**src/rtl/usb_phy_pkg.sv**
```systemverilog
// rtl/usb_phy_pkg.sv - shared USB PHY line states, error codes and rx framing states
package usb_phy_pkg;

  // Raw {dp,dm} line states; J/K meaning depends on the latched speed mode
  localparam logic [1:0] SE0  = 2'b00;
  localparam logic [1:0] SE1  = 2'b11;
  localparam logic [1:0] FS_J = 2'b10;
  localparam logic [1:0] LS_J = 2'b01;

  typedef enum logic [2:0] {
    ERR_NONE      = 3'd0,
    ERR_EOP_SHORT = 3'd1,
    ERR_EOP_LONG  = 3'd2,
    ERR_EOP_K     = 3'd3,
    ERR_SE1       = 3'd4,
    ERR_BABBLE    = 3'd5
  } err_code_e;

  localparam logic [2:0] ST_IDLE  = 3'd0;
  localparam logic [2:0] ST_DATA  = 3'd1;
  localparam logic [2:0] ST_EOP   = 3'd2;
  localparam logic [2:0] ST_DONE  = 3'd3;
  localparam logic [2:0] ST_ERROR = 3'd4;

  // Idle (J) line state for the given speed mode: 0 = full speed, 1 = low speed
  function automatic logic [1:0] j_state(input logic ls);
    return ls ? LS_J : FS_J;
  endfunction

endpackage

```
**src/rtl/usb_eop_checker.sv**
```systemverilog
// rtl/usb_eop_checker.sv - SE0 run counter and end-of-packet line classification
module usb_eop_checker
  import usb_phy_pkg::*;
#(
  parameter int EOP_SE0_MIN = 2,
  parameter int EOP_SE0_MAX = 3
) (
  input  logic      clk,
  input  logic      reset,
  input  logic      start_i,
  input  logic      eval_i,
  input  logic [1:0] line_i,
  input  logic      ls_i,
  output logic      eop_ok_o,
  output logic      eop_err_o,
  err_code_e        err_code_o
);

  // Wide enough to hold the saturation value plus one increment without wrapping
  localparam int SE0_W = $clog2(EOP_SE0_MAX + 3);

  logic [SE0_W-1:0] se0_cnt_q, se0_cnt_d, se0_inc;

  assign se0_inc = se0_cnt_q + SE0_W'(1);

  // SE0 run length: first SE0 is seen by the FSM in DATA, later ones here; saturates at MAX+1
  always_comb begin
    se0_cnt_d = se0_cnt_q;
    if (start_i) begin
      se0_cnt_d = SE0_W'(1);
    end else if (eval_i && (line_i == SE0)) begin
      se0_cnt_d = (se0_inc > SE0_W'(EOP_SE0_MAX + 1)) ? SE0_W'(EOP_SE0_MAX + 1) : se0_inc;
    end
  end

  // SE0 run counter register
  always_ff @(posedge clk or posedge reset) begin
    if (reset) se0_cnt_q <= '0;
    else       se0_cnt_q <= se0_cnt_d;
  end

  // Classify the current strobed line state; SE1 wins over every EOP rule
  always_comb begin
    eop_ok_o   = 1'b0;
    eop_err_o  = 1'b0;
    err_code_o = ERR_NONE;
    if (eval_i) begin
      case (line_i)
        SE1: begin
          eop_err_o  = 1'b1;
          err_code_o = ERR_SE1;
        end
        SE0: begin
          if (se0_inc > SE0_W'(EOP_SE0_MAX)) begin
            eop_err_o  = 1'b1;
            err_code_o = ERR_EOP_LONG;
          end
        end
        default: begin
          if (line_i == j_state(ls_i)) begin
            if (se0_cnt_q >= SE0_W'(EOP_SE0_MIN)) begin
              eop_ok_o = 1'b1;
            end else begin
              eop_err_o  = 1'b1;
              err_code_o = ERR_EOP_SHORT;
            end
          end else begin
            eop_err_o  = 1'b1;
            err_code_o = ERR_EOP_K;
          end
        end
      endcase
    end
  end

endmodule

```
**src/rtl/usb_rx_packet_ctrl.sv**
```systemverilog
// rtl/usb_rx_packet_ctrl.sv - receive packet framing FSM: data window, bit count, EOP validation
module usb_rx_packet_ctrl
  import usb_phy_pkg::*;
#(
  parameter int  EOP_SE0_MIN = 2,
  parameter int  EOP_SE0_MAX = 3,
  parameter int  MAX_BITS    = 8256,
  localparam int CNT_W       = $clog2(MAX_BITS + 1)
) (
  input  logic             clk,
  input  logic             reset,
  input  logic [1:0]       usb_line_state,
  input  logic             ls_mode,
  input  logic             bit_strobe,
  input  logic             sync_detected,
  output logic             data_enable,
  output logic             in_packet,
  output logic             packet_done,
  output logic             error,
  output logic [2:0]       error_code,
  output logic [CNT_W-1:0] pkt_bits
);

  logic [2:0]       state_q, state_d;
  logic [CNT_W-1:0] bit_cnt_q, bit_cnt_d;
  logic [CNT_W-1:0] pkt_bits_q, pkt_bits_d;
  err_code_e        err_code_q, err_code_d;
  logic             ls_q, ls_d;

  logic      eop_start, eop_eval, eop_ok, eop_err;
  err_code_e eop_code;

  assign eop_start = (state_q == ST_DATA) && bit_strobe && (usb_line_state == SE0);
  assign eop_eval  = (state_q == ST_EOP) && bit_strobe;

  usb_eop_checker #(
    .EOP_SE0_MIN (EOP_SE0_MIN),
    .EOP_SE0_MAX (EOP_SE0_MAX)
  ) u_eop_checker (
    .clk        (clk),
    .reset      (reset),
    .start_i    (eop_start),
    .eval_i     (eop_eval),
    .line_i     (usb_line_state),
    .ls_i       (ls_q),
    .eop_ok_o   (eop_ok),
    .eop_err_o  (eop_err),
    .err_code_o (eop_code)
  );

  // Framing FSM; pkt_bits and error_code are loaded on entry to DONE/ERROR so they align with the pulse
  always_comb begin
    state_d    = state_q;
    bit_cnt_d  = bit_cnt_q;
    pkt_bits_d = pkt_bits_q;
    err_code_d = err_code_q;
    ls_d       = ls_q;
    case (state_q)
      ST_IDLE: begin
        ls_d = ls_mode;
        if (sync_detected) begin
          state_d    = ST_DATA;
          bit_cnt_d  = '0;
          err_code_d = ERR_NONE;
        end
      end
      ST_DATA: begin
        if (bit_strobe) begin
          case (usb_line_state)
            SE1: begin
              state_d    = ST_ERROR;
              err_code_d = ERR_SE1;
              pkt_bits_d = bit_cnt_q;
            end
            SE0: state_d = ST_EOP;
            default: begin
              if (bit_cnt_q == CNT_W'(MAX_BITS)) begin
                state_d    = ST_ERROR;
                err_code_d = ERR_BABBLE;
                pkt_bits_d = bit_cnt_q;
              end else begin
                bit_cnt_d = bit_cnt_q + CNT_W'(1);
              end
            end
          endcase
        end
      end
      ST_EOP: begin
        if (eop_err) begin
          state_d    = ST_ERROR;
          err_code_d = eop_code;
          pkt_bits_d = bit_cnt_q;
        end else if (eop_ok) begin
          state_d    = ST_DONE;
          pkt_bits_d = bit_cnt_q;
        end
      end
      ST_DONE:  state_d = ST_IDLE;
      ST_ERROR: state_d = ST_IDLE;
      default:  state_d = ST_IDLE;
    endcase
  end

  // State and datapath registers
  always_ff @(posedge clk or posedge reset) begin
    if (reset) begin
      state_q    <= ST_IDLE;
      bit_cnt_q  <= '0;
      pkt_bits_q <= '0;
      err_code_q <= ERR_NONE;
      ls_q       <= 1'b0;
    end else begin
      state_q    <= state_d;
      bit_cnt_q  <= bit_cnt_d;
      pkt_bits_q <= pkt_bits_d;
      err_code_q <= err_code_d;
      ls_q       <= ls_d;
    end
  end

  assign data_enable = (state_q == ST_DATA);
  assign in_packet   = (state_q == ST_DATA) || (state_q == ST_EOP);
  assign packet_done = (state_q == ST_DONE);
  assign error       = (state_q == ST_ERROR);
  assign error_code  = err_code_q;
  assign pkt_bits    = pkt_bits_q;

endmodule

```
**config.mk**
```make
export PLATFORM = asap7
export DESIGN_NAME = usb_rx_packet_ctrl
export DESIGN_NICKNAME = d
export VERILOG_FILES = /design/src/rtl/usb_phy_pkg.sv /design/src/rtl/usb_eop_checker.sv /design/src/rtl/usb_rx_packet_ctrl.sv
export SDC_FILE = /design/constraint.sdc
export NUM_CORES = 1
export LEC_CHECK = 0
export ABC_AREA = 1
export BUFFER_PORTS_ARGS = -buffer_cell BUFx4_ASAP7_75t_R
export CAP_MARGIN = 10
export CORE_AREA = 1.5 1.5 11.2 11.4
export CORNER = WC
export CTS_BUF_LIST = BUFx16f_ASAP7_75t_R
export CTS_CLUSTER_DIAMETER = 30
export DETAILED_ROUTE_END_ITERATION = 8
export DIE_AREA = 0 0 12.7 12.9
export GPL_TIMING_DRIVEN = 0
export HOLD_SLACK_MARGIN = 8.0
export PLACE_DENSITY = 0.66
export SLEW_MARGIN = 0
export SYNTH_ARGS = -nofsm -noshare
export SYNTH_HDL_FRONTEND = slang
export SYNTH_SLANG_ARGS = --single-unit
```
**constraint.sdc**
```tcl
# times in ps, capacitances in fF
create_clock -name clk -period 445 [get_ports clk]
set_input_delay 66.75 -clock clk [delete_from_list [all_inputs] [get_ports clk]]
set_output_delay 66.75 -clock clk [all_outputs]
set_load 1 [all_outputs]
```
Word-level counts from Yosys, hierarchy flattened. Cells that the tools add are included. Widths: inputs -> output; s select.

Output and inout port bits: 21. Flip-flop bits (word level): 38. Input bits: 7. Word-level logic and storage cells: 85.

$add $sub $neg: 2. Order comparisons: 3. Muxes and demuxes: 42. Eq/ne operators: 16. Reduce and logical (&&, ||, !) cells: 16.

Operators with widths (count): $mux 14 (8); $pmux 14 s2 (3); $mux 3 (13); $pmux 3 s2 (3); $pmux 3 s3 (2); $add 14x1->14 const B (1); $eq 14x14->1 const B (1); $ne 2x2->1 const B (6); $reduce_and 5->1 (2); $mux 1 (9); $eq 3x2->1 const B (2); $mux 2 (3); $reduce_and 6->1 (1); $reduce_bool 2->1 (3); $logic_and 1x1->1 (4); $ne 4x1->1 const B (1); $reduce_and 4->1 (1); $add 3x1->3 const B (1); $eq 3x1->1 const B (1); $eq 3x3->1 const B (1); $ge 3x2->1 const B (1); $gt 3x2->1 const B (1); $gt 3x3->1 const B (1); $logic_not 3->1 (1); 9 further kinds (9).

Logic depth before layout (Yosys ltp). Gate-level depths: netlist of the first run.

Word-level depth: 8. Gate-level depth with buffers: 10. Depth with buffers taken out: 9.

By module. Synthesis of the first run repeated with hierarchy kept, for this count alone.

Cell total of the unflattened synthesis: 334. Area, all modules: 43.930 um2.

By module, submodules not included: usb_rx_packet_ctrl (area each 39.002 um2, seq. area each 13.268 um2, instances 1, cells an instance 293); usb_eop_checker (area each 4.928 um2, seq. area each 1.137 um2, instances 1, cells an instance 41).

Worst setup path before layout of the first run. OpenSTA, ideal clock, no wires.

Path kind: flip-flop to flip-flop. From: register state_q[2]. To: register err_code_q[1] (netlist: error_code[1]). Data arrival time: 405.4 ps. Buffers on the path: 0. Period minus slack after synthesis: 443.9 ps. Cell stages (with the launch flop): 8. Setup slack: 1.1 ps. Setup time: 38.5 ps. Data required time: 406.5 ps. Path through: DFFASRHQNx1 > NAND3x2 > NOR2x1 > NAND3x1 > INVx1 > NOR3x1 > NOR2x1 > OAI21x1.

Word-level cells in the longest chain between the ends: 5. Elaborated cells on any way between the ends: 15. Classes of those cells: eq/ne (7); mux (4); reduce/logical (4).

RTL lines: start: declaration (line usb_rx_packet_ctrl.sv:24) `logic [2:0] state_q, state_d;`; start signal: assignment (line usb_rx_packet_ctrl.sv:113) `state_q <= state_d;`; $eq 3x2->1 (line usb_rx_packet_ctrl.sv:34, usb_rx_packet_ctrl.sv:58); $logic_and 1x1->1 (line usb_rx_packet_ctrl.sv:34) `assign eop_eval = (state_q == ST_EOP) && bit_strobe;`; $mux 1 or $mux 3 (tied branches) (line usb_eop_checker.sv:47) `if (eval_i) begin`; $ne 2x2->1 (no source line) or $mux 3 (tied branches); $reduce_and 6->1 (no source line) or $pmux 3 s3 (tied branches); end signal: assignment (line usb_rx_packet_ctrl.sv:116) `err_code_q <= err_code_d;`; end: declaration (line usb_rx_packet_ctrl.sv:27) `err_code_e err_code_q, err_code_d;`.

Several ways; a longest one is shown, not always the timed one. The select of a mux whose other input is x is not followed. A chain may end at the register's enable or synchronous reset.

Worst setup path after layout of the first run.
From: register state_q[0]. To: register bit_cnt_q[7].

Word-level cells in the longest chain between the ends: 3. Elaborated cells on any way between the ends: 9. Classes of those cells: eq/ne (5); mux (1); reduce/logical (3).

RTL lines: $eq 3x1->1 or $logic_not 3->1 (tied branches) (line usb_rx_packet_ctrl.sv:58) `case (state_q)`; $ne 2x2->1 (no source line) or $reduce_bool 2->1 (tied branches); $reduce_and 5->1 (no source line); end signal: assignment (line usb_rx_packet_ctrl.sv:114) `bit_cnt_q <= bit_cnt_d;`; end: declaration (line usb_rx_packet_ctrl.sv:25) `logic [CNT_W-1:0] bit_cnt_q, bit_cnt_d;`.

Several ways; a longest one is shown, not always the timed one.

==> results.toml, run 1 <==
[clocking]
clkTransAtPathRegs_ps = 15
cts_buffers = 5
clk_latency_ps = 55
cts.sinks = 38
cts_tree = "built"
ctsRootBufferMaster = "BUFx16f"
ctsHtreeMaxLevel = 2
clockBufferDepth = 2

[logic_synthesis]
synth_largest_area_cell = "DFFASRHQNx1"
ys_seq_area_frac = 0.350
ys_ff_latch = 38
synth.area.top_cells = "DFFASRHQNx1, OAI21x1, NAND2x1"
syn_area_per_cell_um2 = 0.132
syn_area_um2 = 41.2
yosys.area.top_type_share = 0.350
yosysUniqueCellTypes = 31
yosysWarnings = 1
netlist_instances = 312

[power_and_ir_drop]
ir_worst_vdd_v = 0.00348
seqPwrFrac = 0.179
total_power_uw = 481
comb_power_share = 0.626
power_density_nw_per_um2 = 9030
p_leak_nw = 629
netSwitchingFraction = 0.445
internal_power_uw = 267
clkPwrFrac = 0.196
power.switching_uw = 214

[run_status]
status = "complete, no violations"

[placed_design]
portBuffers = 27
place_hpwl_um = 588
place.gp.congestion = 0.535

[flow_run]
maxCapViolCount = 0

[timing]
hold_viol = 0
fmax_mhz = 2320
post-route-min-period_ps = 431
setup_viol = 0
fin_skew_ps = 3.24
worst_pin_slew_ps = 99.4
maxSlewHeadroom = 0.690
finalCritPeriodShare = 0.969
maxSlewViolCount = 0
tns_ps = 0

[worst_setup_path]
cp-startpoint = "state_q[0]$_DFFE_PP0P_"
critPathMaxFanout = 10
worstSetupStartpointType = "flop"
cp_cell_sequence = "INVx2 -> AND3x4 -> BUFx12f -> OAI21x1 -> NAND2x1 -> NAND2x2 -> BUFx3 -> NOR2x1 -> AO21x1"
slowest_stage = "DFFASRHQNx1"
worst_ep_arrival_time_ps = 454
reg2reg_slack_ps = 14
worstPathRequired_ps = 468
endpoint = "bit_cnt_q[7]$_DFFE_PP0P_"
critPathKind = "reg -> reg"
rr_startpoint = "state_q[0]$_DFFE_PP0P_"
end_kind = "flop"
reg2reg_depth = 9
crit_path_max_incr_delay_ps = 104
r2r-end = "bit_cnt_q[7]$_DFFE_PP0P_"

[cells_and_area]
final_cell_mix = "NAND2x1, INVx1, DFFASRHQNx1, TIEHIx1, OAI21x1"
multi_input_area_um2 = 23.4
drive_gt1_frac = 0.303
final_common_cell = "NAND2x1"
fillers = 504
fin_util = 0.567
antenna_cells = 0
nets = 425
syn_to_final_growth_pct = 29.4
seq_area_um2 = 14.4

[floorplan]
die_height_um = 12.9
io_pins = 28
die-area_um2 = 164
die_w_um = 12.7
start_util = 0.438
row_count = 36
core_area_um2 = 94.0

[route]
wl_per_cell_um = 1.58
dr.pass1.iters = 2
drt-initial-drc-count = 46
drc = 0
wirelength_um = 777
drtAntennaViolNets = 0
vias_per_cell = 5.84
num_vias = 2867

[grt]
grt_start_max_net_pins = 17
grt_pass1_wl_um = 1260
grt_pass1_vias = 2721
overflow = 0
track_usage = 0.0573

[worst_hold_path]
min_path_type = "in -> async"
-- logic make-up (layout without fill, tap and decap cells) --
group / Yosys count / in the layout / share of synthesized area
AOI/OAI and AO/OA: 67 / 67 / 0.181
buffers and inverters: 64 / 134 / 0.0920
other: 1 / 38 / 0.00106
and+or+nand+nor: 136 / 136 / 0.353
xor gates and xnor gates: 6 / 6 / 0.0234
DFF: 38 / 38 / 0.350
-- power groups by stage --
stage                     logic [mW]  registers [mW]  clock network, mW
final                          0.301          0.0860             0.0942
after global routing           0.316          0.0873             0.0968
after CTS                      0.278          0.0860             0.0948
after detailed placement       0.244          0.0924                  0
after global placement         0.242          0.0921                  0
after floorplan                0.204          0.0907                  0
-- what timing repair did --
item	4_1_cts	5_1_grt
hold buffers	0	0
setup buffers	15	15
cloned	1	2
pin swaps	5	6
setup endpoints to repair	30	24
resized for setup	12	7
-- sequential cells by signal (all words and copies together) (netlist names) --
register,cells
u_eop_checker.se0_cnt_q,3
bit_cnt_q,14
error_code,3
ls_q,1
state_q,3
pkt_bits,14
-- per-stage QoR --
stage / hold slack (ps) / area [µm²] / instances / worst slack (ps)
2_1_floorplan: 77.3 / 42.8 / 349 / 1.12
3_3_place_gp: 81.5 / 47.7 / 448 / -32.5
3_5_place_dp: 83.7 / 48.0 / 450 / -35.6
4_1_cts: 45.2 / 51.6 / 474 / 1.27
5_1_grt: 45.3 / 53.3 / 491 / -0.171
6_report: 43.7 / 53.3 / 491 / 13.7
-- worst max-delay path: cells and delay by family (launching register included) --
kind                   cells  cell delay (ps)
and+or+nand+nor            4              134
DFF                        1              104
buffers and inverters      3              100
AOI/OAI and AO/OA          2               54
-- worst min-delay path by stage --
| stage | endpoint | depth (start not counted) |
|---|---|---|
| floorplan | ls_q$_DFFE_PP0P_ | 1 |
| global placement | error_code[1]$_DFFE_PP0P_ | 1 |
| detailed placement | error_code[1]$_DFFE_PP0P_ | 1 |
| CTS | pkt_bits[7]$_DFFE_PP0P_ | 2 |
| global route | pkt_bits[7]$_DFFE_PP0P_ | 2 |
| finish | pkt_bits[7]$_DFFE_PP0P_ | 2 |
-- layer usage --
metal,wire [µm],vias up,GRT usage
M6,0,0,0
M5,21,0,0.0143
M3,414,108,0.128
M2,304,1583,0.126
M7,0,-,0
M4,38,28,0.00718
M1,-,1148,-
-- final cells by class --
class                           count  area share
Clock inverter                      3     0.00301
Sequential cell                    38       0.270
Inverter                           54      0.0479
Timing Repair Buffer               62       0.109
Tap cell                           72      0.0394
Multi-Input combinational cell    209       0.440
Clock buffer                        5      0.0301
Buffer                             10      0.0287
Tie cell                           38      0.0312
-- cells in the mapped netlist, drive strengths merged --
master	count
OAI21	37
XOR2	6
OAI22	1
DFFASRHQN	38
AND2	11
INV	54
AOI21	8
AND3	11
OR3	1
AO21	15
NOR3	3
BUF	10
NOR2	30
AOI22	1
AOI211	1
NAND3	22
TIEHI	1
OR2	1
OA21	4
NAND2	57
Power figures use the tool's default switching activity.
==> inputs of run 2 (changes only) <==
- ABC_AREA: 1 -> unset
- CORE_AREA: 1.5 1.5 11.2 11.4 -> 1.5 1.5 10.2 10.4
- DIE_AREA: 0 0 12.7 12.9 -> 0 0 11.7 11.9
- PLACE_DENSITY: 0.66 -> 0.67
- REMOVE_ABC_BUFFERS: unset -> 1
==> results.toml, run 2 <==
[run_status]
status = "finished with violations"
failed_checks = "negative setup slack"

[cells_and_area]
final_cells = 395
drive_gt1_frac = 0.393
fin_area_um2 = 42.9
antenna_cells = 0
final_cell_mix = "DFFASRHQNx1, TIEHIx1, INVx1"
nets = 337
syn_to_final_growth_pct = 29.6
fin_util = 0.575

[worst_setup_path]
worstSetupStartpointType = "flop"
rr_startpoint = "bit_cnt_q[3]$_DFFE_PP0P_"
reg2reg_depth = 6
endpoint = "bit_cnt_q[9]$_DFFE_PP0P_"
worst_ep_arrival_time_ps = 485
critPathMaxFanout = 4
reg2reg_slack_ps = -17
critPathKind = "reg -> reg"
end_kind = "flop"
cp-startpoint = "bit_cnt_q[3]$_DFFE_PP0P_"
r2r-end = "bit_cnt_q[9]$_DFFE_PP0P_"
worstPathRequired_ps = 469

[timing]
rsz0062_at_grt = "yes"
fin_skew_ps = 3.11
whs_ps = 58.2
post-route-min-period_ps = 462
finalCritPeriodShare = 1.04
maxSlewHeadroom = 0.553
tns_ps = -31.6
worst_pin_slew_ps = 143
setup_ws_ps = -16.7
hold_viol = 0
fmax_mhz = 2170
maxSlewViolCount = 0
setup_viol = 3

[power_and_ir_drop]
p_leak_nw = 463
power_density_nw_per_um2 = 10900
ir_worst_vdd_v = 0.00318

[logic_synthesis]
synth_flop_cell = "DFFASRHQNx1"
yosys.area.top_type_share = 0.435
synth.area.top_cells = "DFFASRHQNx1, NAND2x1, OA21x2"
syn_area_um2 = 33.1
syn_area_per_cell_um2 = 0.137
async_reset_ff_frac = 1.00
netlist_instances = 241
ys_seq_area_frac = 0.435
ys_top_cells_by_count = "DFFASRHQNx1, INVx1, NAND2x1"
yosysUniqueCellTypes = 35
synth_largest_area_cell = "DFFASRHQNx1"
synth_most_common_cell = "DFFASRHQNx1"
ys_ff_latch = 38
yosysWarnings = 1

[clocking]
ctsRootBufferMaster = "BUFx16f"
clk_latency_ps = 56
cts_buffers = 5
cts_tree = "built"
cts.sinks = 38
clockBufferDepth = 2
clkTransAtPathRegs_ps = 16
ctsHtreeMaxLevel = 2

[floorplan]
die_w_um = 11.7
die_height_um = 11.9
start_util = 0.443
core_area_um2 = 74.6
row_count = 32
die-area_um2 = 139
io_pins = 28

[flow_run]
maxCapViolCount = 0

[grt]
overflow = 0
grt_pass1_wl_um = 1040
track_usage = 0.0571
grt_pass1_vias = 2227
grt_start_max_net_pins = 21

[route]
vias_per_cell = 6.21
wl_per_cell_um = 1.66
drc = 0
drt-initial-drc-count = 100
dr.pass1.iters = 4
drtAntennaViolNets = 0
num_vias = 2451
wirelength_um = 656

[placed_design]
place.gp.congestion = 0.540
dpl-instance-area_um2 = 38.0
dp.cells = 353
portBuffers = 27
place_hpwl_um = 413

[worst_hold_path]
min_path_type = "in -> async"
run 2: cell types whose count changed after synthesis, sizes merged, moves of 5 or more:
cell,delta
OAI21,-29
NAND3,-21
OR2,+8
XNOR2,+5
NAND2,-32
OR3,+9
NOR2,-26
OA21,+15
BUF,+7
OR4,+5
OA211,+6
INV,-18
AO21,-5
run 2: kinds of logic (layout without fill, tap and decap cells):
kind of cell / count (synthesis) / count (layout) / synth area share
AOI/OAI and AO/OA: 59 / 62 / 0.198
other: 1 / 38 / 0.00132
and+or+nand+nor: 83 / 83 / 0.236
DFF: 38 / 38 / 0.435
xor gates and xnor gates: 7 / 7 / 0.0344
buffers and inverters: 53 / 103 / 0.0952
run 2: worst max-delay path, cell delays in order (launching register included):
cell and delay, ps:
DFFASRHQNx1 103, OR5x1 79, OR4x1 74, OR2x2 46, AO21x1 46, XOR2x2 54, AND2x2 28
run 2: worst min-delay path by stage:
stage / to / depth (start not counted)
finish: pkt_bits[3]$_DFFE_PP0P_ / 2
detailed placement: u_eop_checker.se0_cnt_q[1]$_DFFE_PP0P_ / 1
global route: ls_q$_DFFE_PP0P_ / 2
floorplan: u_eop_checker.se0_cnt_q[2]$_DFFE_PP0P_ / 1
global placement: u_eop_checker.se0_cnt_q[1]$_DFFE_PP0P_ / 1
CTS: ls_q$_DFFE_PP0P_ / 2
run 2: timing repair:
item | 4_1_cts | 5_1_grt
pin swaps | 7 | 11
endpoints found under the hold margin | 0 | 0
setup buffers | 14 | 18
gates cloned | 3 | 0
endpoints found under the setup margin | 35 | 24
gates resized for setup | 7 | 7
hold buffers | 0 | 0
run 2: area by class of cell:
type,count,area (µm²)
fillers,402,31.8
multi-input cells,152,16.2
flip-flops and latches,38,14.4
repair buffers,59,5.37
well taps,64,1.87
tie cells,38,1.66
inverters,36,1.63
clock buffers,5,1.60
clock inverters,3,0.204
run 2: through the flow:
| step | worst slack (ps) | total power [mW] |
|---|---|---|
| after detailed placement | -120 | 0.336 |
| after global placement | -118 | 0.334 |
| after CTS | -16.7 | 0.447 |
| after global routing | -26.4 | 0.485 |
| after floorplan | -63.1 | 0.278 |
| final | -16.7 | 0.466 |
run 2: per-layer routing:
layer	wire length [µm]	vias up	GRT usage
M4	68	17	0.0219
M1	-	943	-
M6	0	0	0
M2	242	1354	0.127
M7	0	-	0
M3	332	137	0.116
M5	13	0	0.0127
run 2: report_power, final:
group / leakage (nW) / internal [mW] / switching (mW)
Combinational: 341 / 0.132 / 0.114
Clock: 38.2 / 0.0624 / 0.0335
Sequential: 84.0 / 0.109 / 0.0153
Total: 463 / 0.304 / 0.162
==> inputs of run 3 (changes only) <==
- SKIP_CTS_REPAIR_TIMING: unset -> 1
==> results.toml, run 3 (synthesized netlist as in run 2, its figures left out) <==
[cells_and_area]
syn_to_final_growth_pct = 28.9
fillers = 403
nets = 334
final_cell_mix = "DFFASRHQNx1, TIEHIx1, INVx1"
fin_area_um2 = 42.7
fin_util = 0.571
drive_gt1_frac = 0.387
antenna_cells = 0

[clocking]
clkTransAtPathRegs_ps = 16
ctsHtreeMaxLevel = 2
cts.sinks = 38
cts_tree = "built"
cts_buffers = 5
clk_latency_ps = 56
clockBufferDepth = 2
ctsRootBufferMaster = "BUFx16f"

[worst_setup_path]
crit_path_max_incr_delay_ps = 114
reg2reg_slack_ps = -44
worstSetupStartpointType = "flop"
worst_ep_arrival_time_ps = 512
r2r-end = "bit_cnt_q[9]$_DFFE_PP0P_"
path_delay_family = "simple AND/OR/NAND/NOR gates"
worstPathRequired_ps = 469
cp_cell_sequence = "OR5x1 -> OR4x1 -> OR2x2 -> AO21x1 -> XOR2x2 -> AND2x2"
critPathMaxFanout = 6
rr_startpoint = "bit_cnt_q[3]$_DFFE_PP0P_"
reg2reg_depth = 6
crit_buf_inv = 0
slowest_stage = "DFFASRHQNx1"
critPathKind = "reg -> reg"
end_kind = "flop"

[grt]
grt_start_max_net_pins = 29
overflow = 0
grt_pass1_vias = 2105
grt_pass1_wl_um = 942
m4_usage = 0.0201
top_usage_layer = "M2"
use_m2 = 0.114
m3_usage = 0.102
track_usage = 0.0511

[placed_design]
place_hpwl_um = 413
portBuffers = 27
place.gp.congestion = 0.540
dpl-instance-area_um2 = 38.0

[timing]
rsz0062_at_grt = "yes"
maxSlewViolCount = 0
post-route-min-period_ps = 489
maxSlewHeadroom = 0.545
hold_viol = 0
setup_viol = 9
setup_ws_ps = -43.7
finalCritPeriodShare = 1.10
fin_skew_ps = 3.42
worst_pin_slew_ps = 146
fmax_mhz = 2050

[floorplan]
die_w_um = 11.7
start_util = 0.443
row_count = 32
die-area_um2 = 139
core_area_um2 = 74.6
die_height_um = 11.9
io_pins = 28

[route]
drc = 0
wl_per_cell_um = 1.61
num_vias = 2453
dr.pass1.iters = 4
wirelength_um = 631
drt-initial-drc-count = 86
drtAntennaViolNets = 0
vias_per_cell = 6.26

[power_and_ir_drop]
ir_worst_vdd_v = 0.00321
power_density_nw_per_um2 = 10800
p_leak_nw = 463

[run_status]
failed_checks = "negative setup slack"
status = "finished with violations"

[worst_hold_path]
min_path_type = "in -> async"

[flow_run]
maxCapViolCount = 0
==> run 3: cell count changes in the layout (fill, tap and decap cells not counted) <==
cell / previous run / this run
BUFx6f: 0 / 2
AND2x4: 3 / 1
AND2x2: 7 / 9
BUFx3: 6 / 3
BUFx2: 25 / 23
==> run 3: routing by layer <==
| layer | wire length [µm] | vias to the layer above |
|---|---|---|
| M3 | 313 | 137 |
| M1 | - | 937 |
| M5 | 14 | 0 |
| M4 | 57 | 21 |
| M2 | 246 | 1358 |
| M7 | 0 | - |
| M6 | 0 | 0 |
==> run 3: power breakdown <==
group	internal (mW)	switching, mW
logic	0.130	0.109
registers	0.109	0.0179
clock network	0.0624	0.0340
total	0.301	0.161
==> run 3: layout make-up <==
| class | instances | area, µm² | area share |
|---|---|---|---|
| Inverter | 36 | 1.63 | 0.0383 |
| Clock inverter | 3 | 0.204 | 0.00478 |
| Tap cell | 64 | 1.87 | 0.0437 |
| Sequential cell | 38 | 14.4 | 0.338 |
| Clock buffer | 5 | 1.60 | 0.0376 |
| Multi-Input combinational cell | 152 | 16.0 | 0.376 |
| Timing Repair Buffer | 56 | 5.25 | 0.123 |
| Tie cell | 38 | 1.66 | 0.0390 |
==> run 3: per-stage QoR <==
| step | TNS [ps] | instances | power (mW) | hold WS [ps] | setup WS [ps] |
|---|---|---|---|---|---|
| CTS | -3119 | 361 | 0.434 | 58.7 | -125 |
| global route | -305 | 392 | 0.480 | 57.9 | -51.2 |
| global placement | -2898 | 352 | 0.334 | 91.8 | -118 |
| finish | -151 | 392 | 0.462 | 58.3 | -43.7 |
| floorplan | -1482 | 261 | 0.278 | 80.6 | -63.1 |
| detailed placement | -2910 | 353 | 0.336 | 91.9 | -120 |
==> run 3: worst max path at each step <==
stage,to,depth (start not counted),start
after detailed placement,pkt_bits[3]$_DFFE_PP0P_,6,state_q[2]$_DFFE_PP0P_
after floorplan,pkt_bits[0]$_DFFE_PP0P_,7,state_q[1]$_DFFE_PP0P_
final,bit_cnt_q[9]$_DFFE_PP0P_,6,bit_cnt_q[3]$_DFFE_PP0P_
after CTS,pkt_bits[9]$_DFFE_PP0P_,6,state_q[2]$_DFFE_PP0P_
after global routing,bit_cnt_q[9]$_DFFE_PP0P_,6,bit_cnt_q[3]$_DFFE_PP0P_
after global placement,pkt_bits[6]$_DFFE_PP0P_,6,state_q[2]$_DFFE_PP0P_
